### src/rtl/lcd_ctrl_if.sv
// lcd_ctrl_if -- bundles the character-write request port and the byte
// handshake to the HD44780 nibble driver.
//   slave  : the lcd_ctrl side (takes writes/clears, drives bytes to the driver)
//   master : the environment side (upstream client plus nibble driver)
// Signals:
//   wr_valid/wr_ready, wr_row, wr_col[3:0], wr_char[7:0]  character write
//   clr_req                                              clear pulse
//   ready                                                init sequence done
//   lcd_start, lcd_rs, lcd_data[7:0], lcd_busy           driver byte handshake
interface lcd_ctrl_if;
    logic       wr_valid;
    logic       wr_ready;
    logic       wr_row;
    logic [3:0] wr_col;
    logic [7:0] wr_char;
    logic       clr_req;
    logic       ready;
    logic       lcd_start;
    logic       lcd_rs;
    logic [7:0] lcd_data;
    logic       lcd_busy;

    modport slave (
        input  wr_valid, wr_row, wr_col, wr_char, clr_req, lcd_busy,
        output wr_ready, ready, lcd_start, lcd_rs, lcd_data
    );

    modport master (
        output wr_valid, wr_row, wr_col, wr_char, clr_req, lcd_busy,
        input  wr_ready, ready, lcd_start, lcd_rs, lcd_data
    );
endinterface

### src/rtl/lcd_ctrl.sv
// lcd_ctrl -- upstream sequencer for a 4-bit HD44780 nibble driver.
// Waits out LCD power-up, sends the 4-bit init byte sequence, then turns
// character writes (row/col/char) and clear pulses into command/data bytes,
// one byte per start/busy handshake with the driver.
// Ports:
//   clk  system clock
//   rst  asynchronous active-high reset
//   bus  lcd_ctrl_if.slave (write port, clear, ready, driver handshake)
// Parameters: POWERUP_CYC, CLEAR_CYC, DISPLAY_CTRL, ENTRY_MODE.
// Optional feature: define LCD_ADDR_CACHE_EN to skip the DDRAM address byte
// when the write lands exactly where the panel cursor already is.
module lcd_ctrl #(
    parameter int unsigned POWERUP_CYC  = 480000,
    parameter int unsigned CLEAR_CYC    = 24000,
    parameter logic [7:0]  DISPLAY_CTRL = 8'h0C,
    parameter logic [7:0]  ENTRY_MODE   = 8'h06
) (
    input logic       clk,
    input logic       rst,
    lcd_ctrl_if.slave bus
);
    localparam int unsigned CNT_MAX = (POWERUP_CYC > CLEAR_CYC) ? POWERUP_CYC : CLEAR_CYC;
    localparam int          CNT_W   = $clog2(CNT_MAX + 1);
    localparam logic [7:0]  CMD_CLEAR = 8'h01;

    localparam logic [3:0] PWR_WAIT   = 4'd0;
    localparam logic [3:0] INIT_ISSUE = 4'd1;
    localparam logic [3:0] IDLE       = 4'd2;
    localparam logic [3:0] WR_ADDR    = 4'd3;
    localparam logic [3:0] WR_CHAR    = 4'd4;
    localparam logic [3:0] CLR_ISSUE  = 4'd5;
    localparam logic [3:0] SEND       = 4'd6;
    localparam logic [3:0] WAIT_ACK   = 4'd7;
    localparam logic [3:0] WAIT_DONE  = 4'd8;
    localparam logic [3:0] POST_DELAY = 4'd9;

    logic [3:0]       state, ret_state;
    logic [CNT_W-1:0] cnt;
    logic [2:0]       init_idx;
    logic             start_q, rs_q, ready_q, pend_clr;
    logic [7:0]       data_q;
    logic             row_q;
    logic [3:0]       col_q;
    logic [7:0]       char_q;
    logic             cur_row, cur_valid;
    logic [3:0]       cur_col;
    logic             wr_ready_c, clr_take, cache_miss, need_addr;

    function automatic logic [7:0] init_byte(input logic [2:0] idx);
        case (idx)
            3'd0:    return 8'h33;
            3'd1:    return 8'h32;
            3'd2:    return 8'h28;
            3'd3:    return DISPLAY_CTRL;
            3'd4:    return CMD_CLEAR;
            default: return ENTRY_MODE;
        endcase
    endfunction

    // Writes are only taken in IDLE with nothing else owed; a clear (new or
    // pending) always wins so the write stays pending behind it.
    assign wr_ready_c = (state == IDLE) && ready_q && !bus.clr_req && !pend_clr && !bus.lcd_busy;
    assign clr_take   = (state == IDLE) && ready_q && (bus.clr_req || pend_clr) && !bus.lcd_busy;

    assign cache_miss = !cur_valid || (bus.wr_row != cur_row) || (bus.wr_col != cur_col);
`ifdef LCD_ADDR_CACHE_EN
    assign need_addr = cache_miss;
`else
    logic unused_cache;
    assign unused_cache = cache_miss;
    assign need_addr    = 1'b1;
`endif

    assign bus.wr_ready  = wr_ready_c;
    assign bus.ready     = ready_q;
    assign bus.lcd_start = start_q;
    assign bus.lcd_rs    = rs_q;
    assign bus.lcd_data  = data_q;

    // Caller states (INIT_ISSUE, WR_ADDR, WR_CHAR, CLR_ISSUE) are re-entered
    // through ret_state once their byte has been fully sent. The first byte
    // of a write/clear is launched straight from IDLE to keep the
    // accept-to-start latency at one cycle.
    always_ff @(posedge clk or posedge rst) begin
        if (rst) begin
            state     <= PWR_WAIT;
            ret_state <= PWR_WAIT;
            cnt       <= '0;
            init_idx  <= '0;
            start_q   <= 1'b0;
            rs_q      <= 1'b0;
            data_q    <= '0;
            ready_q   <= 1'b0;
            pend_clr  <= 1'b0;
            row_q     <= 1'b0;
            col_q     <= '0;
            char_q    <= '0;
            cur_row   <= 1'b0;
            cur_col   <= '0;
            cur_valid <= 1'b0;
        end else begin
            start_q <= 1'b0;

            // Clear pulses that cannot be served right now collapse into one flag.
            if (clr_take)
                pend_clr <= 1'b0;
            else if (bus.clr_req)
                pend_clr <= 1'b1;

            case (state)
                PWR_WAIT: begin
                    if (cnt == CNT_W'(POWERUP_CYC - 1)) begin
                        cnt   <= '0;
                        state <= INIT_ISSUE;
                    end else begin
                        cnt <= cnt + CNT_W'(1);
                    end
                end
                INIT_ISSUE: begin
                    if (init_idx == 3'd6) begin
                        ready_q <= 1'b1;
                        state   <= IDLE;
                    end else if (!bus.lcd_busy) begin
                        rs_q      <= 1'b0;
                        data_q    <= init_byte(init_idx);
                        start_q   <= 1'b1;
                        init_idx  <= init_idx + 3'd1;
                        ret_state <= INIT_ISSUE;
                        state     <= SEND;
                    end
                end
                IDLE: begin
                    if (clr_take) begin
                        rs_q      <= 1'b0;
                        data_q    <= CMD_CLEAR;
                        start_q   <= 1'b1;
                        ret_state <= CLR_ISSUE;
                        state     <= SEND;
                    end else if (bus.wr_valid && wr_ready_c) begin
                        row_q   <= bus.wr_row;
                        col_q   <= bus.wr_col;
                        char_q  <= bus.wr_char;
                        start_q <= 1'b1;
                        state   <= SEND;
                        if (need_addr) begin
                            rs_q      <= 1'b0;
                            data_q    <= {1'b1, bus.wr_row, 2'b00, bus.wr_col};
                            ret_state <= WR_ADDR;
                        end else begin
                            rs_q      <= 1'b1;
                            data_q    <= bus.wr_char;
                            ret_state <= WR_CHAR;
                        end
                    end
                end
                WR_ADDR: begin
                    // Address byte done; follow with the character itself.
                    if (!bus.lcd_busy) begin
                        rs_q      <= 1'b1;
                        data_q    <= char_q;
                        start_q   <= 1'b1;
                        ret_state <= WR_CHAR;
                        state     <= SEND;
                    end
                end
                WR_CHAR: begin
                    // Panel DDRAM does not wrap at column 16, so a wrap
                    // invalidates the cursor and forces a re-address.
                    cur_row <= row_q;
                    if (col_q == 4'd15) begin
                        cur_col   <= '0;
                        cur_valid <= 1'b0;
                    end else begin
                        cur_col   <= col_q + 4'd1;
                        cur_valid <= 1'b1;
                    end
                    state <= IDLE;
                end
                CLR_ISSUE: begin
                    cur_row   <= 1'b0;
                    cur_col   <= '0;
                    cur_valid <= 1'b1;
                    state     <= IDLE;
                end
                SEND: begin
                    state <= bus.lcd_busy ? WAIT_DONE : WAIT_ACK;
                end
                WAIT_ACK: begin
                    if (bus.lcd_busy)
                        state <= WAIT_DONE;
                end
                WAIT_DONE: begin
                    if (!bus.lcd_busy) begin
                        // Every clear command needs the long execution wait.
                        if (!rs_q && data_q == CMD_CLEAR) begin
                            cnt   <= '0;
                            state <= POST_DELAY;
                        end else begin
                            state <= ret_state;
                        end
                    end
                end
                POST_DELAY: begin
                    if (cnt == CNT_W'(CLEAR_CYC - 1)) begin
                        cnt   <= '0;
                        state <= ret_state;
                    end else begin
                        cnt <= cnt + CNT_W'(1);
                    end
                end
                default: state <= PWR_WAIT;
            endcase
        end
    end
endmodule
### src/flat_wrapper.sv
// flat-port wrapper written by rule: the top's interface ports become plain ports
module lcd_ctrl_flat 
#(
    parameter int unsigned POWERUP_CYC  = 480000,
    parameter int unsigned CLEAR_CYC    = 24000,
    parameter logic [7:0]  DISPLAY_CTRL = 8'h0C,
    parameter logic [7:0]  ENTRY_MODE   = 8'h06
)
  (clk, rst, bus_wr_valid, bus_wr_row, bus_wr_col, bus_wr_char, bus_clr_req, bus_lcd_busy, bus_wr_ready, bus_ready, bus_lcd_start, bus_lcd_rs, bus_lcd_data);
  lcd_ctrl_if bus_i ();
  input logic clk;
  input logic rst;
  input wire logic [$bits(bus_i.wr_valid)-1:0] bus_wr_valid;
  input wire logic [$bits(bus_i.wr_row)-1:0] bus_wr_row;
  input wire logic [$bits(bus_i.wr_col)-1:0] bus_wr_col;
  input wire logic [$bits(bus_i.wr_char)-1:0] bus_wr_char;
  input wire logic [$bits(bus_i.clr_req)-1:0] bus_clr_req;
  input wire logic [$bits(bus_i.lcd_busy)-1:0] bus_lcd_busy;
  output wire logic [$bits(bus_i.wr_ready)-1:0] bus_wr_ready;
  output wire logic [$bits(bus_i.ready)-1:0] bus_ready;
  output wire logic [$bits(bus_i.lcd_start)-1:0] bus_lcd_start;
  output wire logic [$bits(bus_i.lcd_rs)-1:0] bus_lcd_rs;
  output wire logic [$bits(bus_i.lcd_data)-1:0] bus_lcd_data;
  assign bus_i.wr_valid = bus_wr_valid;
  assign bus_i.wr_row = bus_wr_row;
  assign bus_i.wr_col = bus_wr_col;
  assign bus_i.wr_char = bus_wr_char;
  assign bus_i.clr_req = bus_clr_req;
  assign bus_i.lcd_busy = bus_lcd_busy;
  assign bus_wr_ready = bus_i.wr_ready;
  assign bus_ready = bus_i.ready;
  assign bus_lcd_start = bus_i.lcd_start;
  assign bus_lcd_rs = bus_i.lcd_rs;
  assign bus_lcd_data = bus_i.lcd_data;
  lcd_ctrl #(.POWERUP_CYC(POWERUP_CYC), .CLEAR_CYC(CLEAR_CYC), .DISPLAY_CTRL(DISPLAY_CTRL), .ENTRY_MODE(ENTRY_MODE)) u_core (.clk(clk), .rst(rst), .bus(bus_i));
endmodule
### config.mk
export PLATFORM = ihp-sg13g2
export DESIGN_NAME = lcd_ctrl_flat
export DESIGN_NICKNAME = d
export VERILOG_FILES = /design/src/rtl/lcd_ctrl_if.sv /design/src/rtl/lcd_ctrl.sv /design/src/flat_wrapper.sv
export SDC_FILE = /design/constraint.sdc
export NUM_CORES = 1
export LEC_CHECK = 0
export BUFFER_PORTS_ARGS = -buffer_cell sg13g2_buf_2
export CORE_MARGIN = 20
export CORE_UTILIZATION = 40
export DETAILED_ROUTE_END_ITERATION = 7
export PLACE_DENSITY_LB_ADDON = 0.05
export SETUP_SLACK_MARGIN = 0.5
export SLEW_MARGIN = 40
export SYNTH_ARGS = -nofsm -noshare
export SYNTH_HDL_FRONTEND = slang
export SYNTH_SLANG_ARGS = --single-unit
### constraint.sdc
create_clock -name clk -period 1.5 [get_ports clk]
set_input_delay 0.225 -clock clk [delete_from_list [all_inputs] [get_ports clk]]
set_output_delay 0.225 -clock clk [all_outputs]
set_load 0.02 [all_outputs]
==> impl_metrics.ini, run 1 <==
[synthesis]
ys_types = 32
yosysMostFrequentCell = dfrbpq_1
synth_commonest_cells = 49 x dfrbpq_1, 37 x nand2_1, 34 x o21ai_1, 23 x nor2_1, 20 x a21o_1
ys.flop_type = dfrbpq_1
ys_seq_elements = 49
syn_nets = 336
synth.top_cell.area_share = 0.475
syn_inst = 318
ys_top_cells_by_area = dfrbpq_1 48%, o21ai_1 6.1%, nand2_1 5.3%
ys_warn_count = 1
yosys.area.top_type = dfrbpq_1
avgSynthCellArea_um2 = 15.9
netlist_area_um2 = 5050
ys_seq_area_frac = 0.475

[timing]
holdWs_ns = 0.146
slew_viol_final = 0
drv_fanout = 0
fin_crit_ns = 1.29
max_freq_mhz = 777
hold_viol = 0
relSlewSlack = 0.907
tightest_slew_ns = 0.234
rsz0062_at_grt = true
finalSetupTns_ns = 0
setup_viol = 0
fin_skew_ns = 0.00554
min_period_over_period = 0.858

[power]
p_clk_frac = 0.226
p_per_area_nw_per_um2 = 374
power_frac_seq = 0.739
power_uw = 2400
p_sw_uw = 362
intPower_uw = 2040
irDropWorstVdd_v = 0.00285
power.share.switching = 0.151
p_leak_uw = 0.398
combinationalPowerShare = 0.035

[cells_and_area]
finalNetCount = 443
syn_to_final_growth_pct = 27.0
fin_util = 0.523
drive_gt1_frac = 0.281
n_antenna_cell = 0

[min_path]
hold_class = input pin to flop

[die]
placementRows = 29
start_util = 0.412
taps = 0
die_w_um = 152
core_region_area_um2 = 12300
io_pins = 30
fp.dieH_um = 152
die_area_um2 = 23200

[global_route]
grt.overflow.total = 0
grt_pass1_wl_mm = 16.7
antenna_found_initial = 0
grt_max_degree = 9
track_usage = 0.0632
grt_pass1_vias = 2610

[clock_network]
clkTransAtPathRegs_ns = 0.05
clock_latency_ns = 0.24
cts_root_buffer = buf_4
clkSinkCount = 49
clockBufferDepth = 2
cts_buffers = 9
cts_tree = built
h-tree-depth = 3

[route]
firstDrtPassIters = 4
postRouteAntennaNets = 0
wl_per_cell_um = 24.9
post-route-drc-count = 0
vias_per_cell = 6.09
first_iter_violations = 192
drt_wl_total_mm = 10.7
vias = 2620

[placed_design]
place.port_buffers = 29
gp_congestion = 0.499
hpwlAfterDp_mm = 7.67

[setup_path]
cp-start-kind = flop
arrival_ns = 1.41
required_ns = 1.63
endpoint_kind = flop
criticalPathCategory = flop to flop
crit_fanout = 6

[flow_run]
drv_cap = 0

[run_status]
status = finished, final reports clean
registers in the layout (all words and copies together), names as in the netlist:
register              cells
u_core.bus.lcd_data       8
u_core.bus.lcd_rs         1
u_core.char_q             8
u_core.pend_clr           1
u_core.cnt               19
u_core.bus.ready          1
u_core.init_idx           3
u_core.ret_state          3
u_core.state              4
u_core.bus.lcd_start      1
area by class of cell:
class,instances,area [µm²]
Timing Repair Buffer,113,1180
Inverter,16,102
Multi-Input combinational cell,236,2520
Sequential cell,49,2440
Fill cell,726,5850
Clock buffer,9,131
Clock inverter,7,38.1
metal layers:
layer,routed length (µm),GRT usage,vias up
Metal1,-,-,1397
Metal2,6300,0.173,1179
Metal3,4250,0.0899,44
Metal4,173,0,0
Metal5,0,0,-
repair_timing:
| action | in CTS | in global routing |
|---|---|---|
| setup buffers | 35 | 12 |
| hold buffers | 0 | 0 |
| setup endpoints to repair | 48 | 48 |
| pin swaps | 29 | 22 |
| gates resized for setup | 43 | 24 |
| endpoints found under the hold margin | 0 | 0 |
logic make-up after synthesis:
kind of cell    Yosys count  synth area share
xor+xnor                  2           0.00575
mux                      13            0.0467
compound gates           81             0.165
buf+inv                  33            0.0514
flops                    49             0.475
simple gates            140             0.255
path summary, 6_finish.rpt:
check | from | end | slack (ns) | cells past startpoint
max | u_core.cnt[2]$_DFFE_PP0P_ | u_core.cnt[16]$_DFFE_PP0P_ | 0.21 | 8
max reg2reg | u_core.cnt[2]$_DFFE_PP0P_ | u_core.cnt[16]$_DFFE_PP0P_ | 0.21 | 8
min in group asynchronous | rst | u_core.bus.lcd_data[1]$_DFFE_PP0P_ | 0.24 | 2
max in group asynchronous | rst | u_core.bus.ready$_DFFE_PP0P_ | 0.89 | 4
min reg2reg | u_core.ret_state[2]$_DFFE_PP0P_ | u_core.ret_state[2]$_DFFE_PP0P_ | 0.29 | 2
min | bus_wr_char[0] | u_core.char_q[0]$_DFFE_PP0P_ | 0.15 | 3
per-stage QoR:
| stage | cell area, µm² | cells | worst slack, ns |
|---|---|---|---|
| 2_1_floorplan | 5260 | 318 | 0.213 |
| 3_3_place_gp | 5500 | 367 | 0.118 |
| 3_5_place_dp | 5500 | 367 | 0.0955 |
| 4_1_cts | 6200 | 418 | 0.223 |
| 5_1_grt | 6410 | 430 | 0.149 |
| 6_report | 6410 | 430 | 0.214 |
critical path, stage by stage (launching register included):
cell and delay (ns):
dfrbpq_2 0.19, nand3_1 0.16, buf_1 0.14, nor3_1 0.12
buf_2 0.13, nand3_1 0.09, buf_4 0.10, a21o_1 0.12
a21o_1 0.12
cell usage in the layout (no fill, tap or decap), types with 6 or more instances in the layout:
master / synthesis / layout
buf_4: 4 / 14
o21ai_1: 34 / 34
nor2_2: 1 / 6
nor4_2: 1 / 6
nor2_1: 23 / 18
nand4_1: 7 / 7
buf_1: 10 / 56
inv_1: 16 / 17
mux2_1: 13 / 12
dfrbpq_1: 49 / 29
a21o_1: 20 / 19
nand2_1: 37 / 34
a22oi_1: 6 / 6
dfrbpq_2: 0 / 20
nor4_1: 11 / 6
buf_8: 1 / 11
a21oi_1: 18 / 14
buf_2: 2 / 39
nand3_1: 19 / 19
power by group through the flow:
stage          Combinational, µW  Sequential [µW]  Clock [µW]
2_1_floorplan               29.3             1800           0
3_3_place_gp                78.8             1800           0
3_5_place_dp                78.5             1800           0
4_1_cts                     81.5             1770         557
5_1_grt                     92.9             1770         607
6_report                    83.5             1770         543
No activity file was read; power rests on OpenSTA's default activity.
==> inputs of run 2 (changes only) <==
--- a/config.mk
+++ b/config.mk
@@ -5,12 +5,13 @@
 export SDC_FILE = /design/constraint.sdc
 export NUM_CORES = 1
 export LEC_CHECK = 0
+export ABC_AREA = 1
 export BUFFER_PORTS_ARGS = -buffer_cell sg13g2_buf_2
 export CORE_MARGIN = 20
 export CORE_UTILIZATION = 40
 export DETAILED_ROUTE_END_ITERATION = 7
 export PLACE_DENSITY_LB_ADDON = 0.05
-export SETUP_SLACK_MARGIN = 0.5
+export SETUP_SLACK_MARGIN = 0.3
 export SLEW_MARGIN = 40
 export SYNTH_ARGS = -nofsm -noshare
 export SYNTH_HDL_FRONTEND = slang
==> impl_metrics.ini, run 2 <==
[run_status]
status = finished, final reports clean

[clock_network]
cts_buffers = 9
clock_latency_ns = 0.23
cts_root_buffer = buf_4
clockBufferDepth = 2
clkTransAtPathRegs_ns = 0.05
cts_tree = built
postCtsHoldBufs = 0
clkSinkCount = 49
h-tree-depth = 3

[synthesis]
ys.flop_type = dfrbpq_1
synth.top_cell.area_share = 0.513
syn_inst = 310
yosysMostFrequentCell = dfrbpq_1
ys_top_cells_by_area = dfrbpq_1 51%, nor2_1 6.5%, nand2_1 5.1%
ys_warn_count = 1
synth_commonest_cells = 49 x dfrbpq_1, 43 x inv_1, 42 x nor2_1, 33 x nand2_1, 23 x nor3_1
ys_types = 28
ys_seq_area_frac = 0.513
avgSynthCellArea_um2 = 15.1
syn_nets = 328
yosys.area.top_type = dfrbpq_1
netlist_area_um2 = 4680
ys_seq_elements = 49

[setup_path]
cp_slowest_cell = dfrbpq_2
arrival_ns = 1.47
endpoint_kind = flop
cp-start-kind = flop
reg2reg_slack_ns = 0.15
crit_chain = nand2_2, nor3_2, nand3_1, nor3_2, nand3_1, nor3_2, nand2_2, nand2b_2, nor2b_2
crit_fanout = 4
max_stage_delay_ns = 0.20
criticalPathCategory = flop to flop
crit_path_frequent_cell = nor3_2
required_ns = 1.62

[die]
fp.dieH_um = 148
die_area_um2 = 22000
taps = 0
io_pins = 30
core_region_area_um2 = 11000
die_w_um = 148
placementRows = 27
start_util = 0.425

[power]
power_uw = 5120
p_per_area_nw_per_um2 = 828
irDropWorstVdd_v = 0.0127
p_leak_uw = 0.329

[route]
route.metal4.wl_um = 332
firstDrtPassIters = 4
first_iter_violations = 180
postRouteAntennaNets = 0
post-route-drc-count = 0
wl_per_cell_um = 23.2
drt_wl_total_mm = 10.1
vias_per_cell = 5.78
vias = 2510
dr_wl_metal3_mm = 4.03
wl_metal2_mm = 5.72

[global_route]
grt_pass1_wl_mm = 15.0
antenna_found_initial = 0
track_usage = 0.0612
grt.overflow.total = 0
grt_pass1_vias = 2414
grt_max_degree = 9

[placed_design]
hpwlAfterDp_mm = 7.09
dp_slack_ns = 0.0726
place.port_buffers = 29
gp_congestion = 0.526
place_inst = 358

[cells_and_area]
finalNetCount = 447
fin_util = 0.561
drive_gt1_frac = 0.362
largest_register_ffs = 19
fillCellCount = 650
syn_to_final_growth_pct = 32.0
top_register = u_core.cnt
mostFrequentLayoutCells = 60 x buf_1, 41 x inv_1, 41 x buf_2
finalNonFillerCells = 434
n_antenna_cell = 0
final_common_cell = buf_1

[timing]
min_period_over_period = 0.899
setup_viol = 0
drv_fanout = 0
tightest_slew_ns = 0.225
hold_viol = 0
slew_viol_final = 0
rsz0062_at_grt = true
max_freq_mhz = 742
relSlewSlack = 0.910
fin_crit_ns = 1.35
layout_setup_ws_ns = 0.152
finalSetupTns_ns = 0
fin_skew_ns = 0.00515

[min_path]
hold_class = input pin to flop

[flow_run]
drv_cap = 0
[run 2: kinds of logic (layout without fill, tap and decap cells)]
logic type      Yosys count  after routing  share of synthesized area
compound gates           50             50                      0.108
xor+xnor                  2              2                    0.00620
buf+inv                  50            174                     0.0632
flops                    49             49                      0.513
mux                       7              7                     0.0271
simple gates            152            152                      0.283
[run 2: stage by stage]
stage / hold slack [ns] / area, µm²
final: 0.167 / 6180
after global routing: 0.143 / 6180
after CTS: 0.157 / 5710
after detailed placement: 0.284 / 5130
after global placement: 0.280 / 5130
after floorplan: 0.266 / 4730
[run 2: critical path, delay by kind of cell, from the launching register on]
kind / cells / cell delay [ns]
simple gates: 9 / 1.05
flops: 1 / 0.20
[run 2: what timing repair did]
item                       in CTS  in global routing
pin swaps                      23                 36
cloned                          0                  0
setup endpoints to repair      41                 42
setup buffers                  33                 27
resized for setup              37                 48
[run 2: cell type report]
cell class | instances | area [µm²] | share of cell area
Clock buffer | 9 | 131 | 0.0211
Clock inverter | 7 | 38.1 | 0.00617
Inverter | 48 | 305 | 0.0493
Multi-Input combinational cell | 211 | 2220 | 0.360
Sequential cell | 49 | 2420 | 0.392
Timing Repair Buffer | 110 | 1060 | 0.172
[run 2: final timing paths]
check / from / to / cells after the start
max: u_core.cnt[0]$_DFFE_PP0P_ / u_core.cnt[18]$_DFFE_PP0P_ / 9
min in group asynchronous: rst / u_core.bus.lcd_start$_DFF_PP0_ / 2
min reg2reg: u_core.cnt[3]$_DFFE_PP0P_ / u_core.cnt[3]$_DFFE_PP0P_ / 2
max reg2reg: u_core.cnt[0]$_DFFE_PP0P_ / u_core.cnt[18]$_DFFE_PP0P_ / 9
max in group asynchronous: rst / u_core.cnt[5]$_DFFE_PP0P_ / 4
min: bus_wr_char[4] / u_core.char_q[4]$_DFFE_PP0P_ / 3
[run 2: per-layer routing]
layer,part of all wire,vias to the layer above,track usage
Metal3,0.40,63,0.0922
Metal4,0.033,0,0
Metal1,-,1310,-
Metal2,0.57,1137,0.161
Metal5,0,-,0
[run 2: where the power goes]
part,total (µW),switching (µW),internal (µW)
logic,2080,1140,936
clock network,549,313,236
registers,2490,174,2320
total,5120,1630,3490
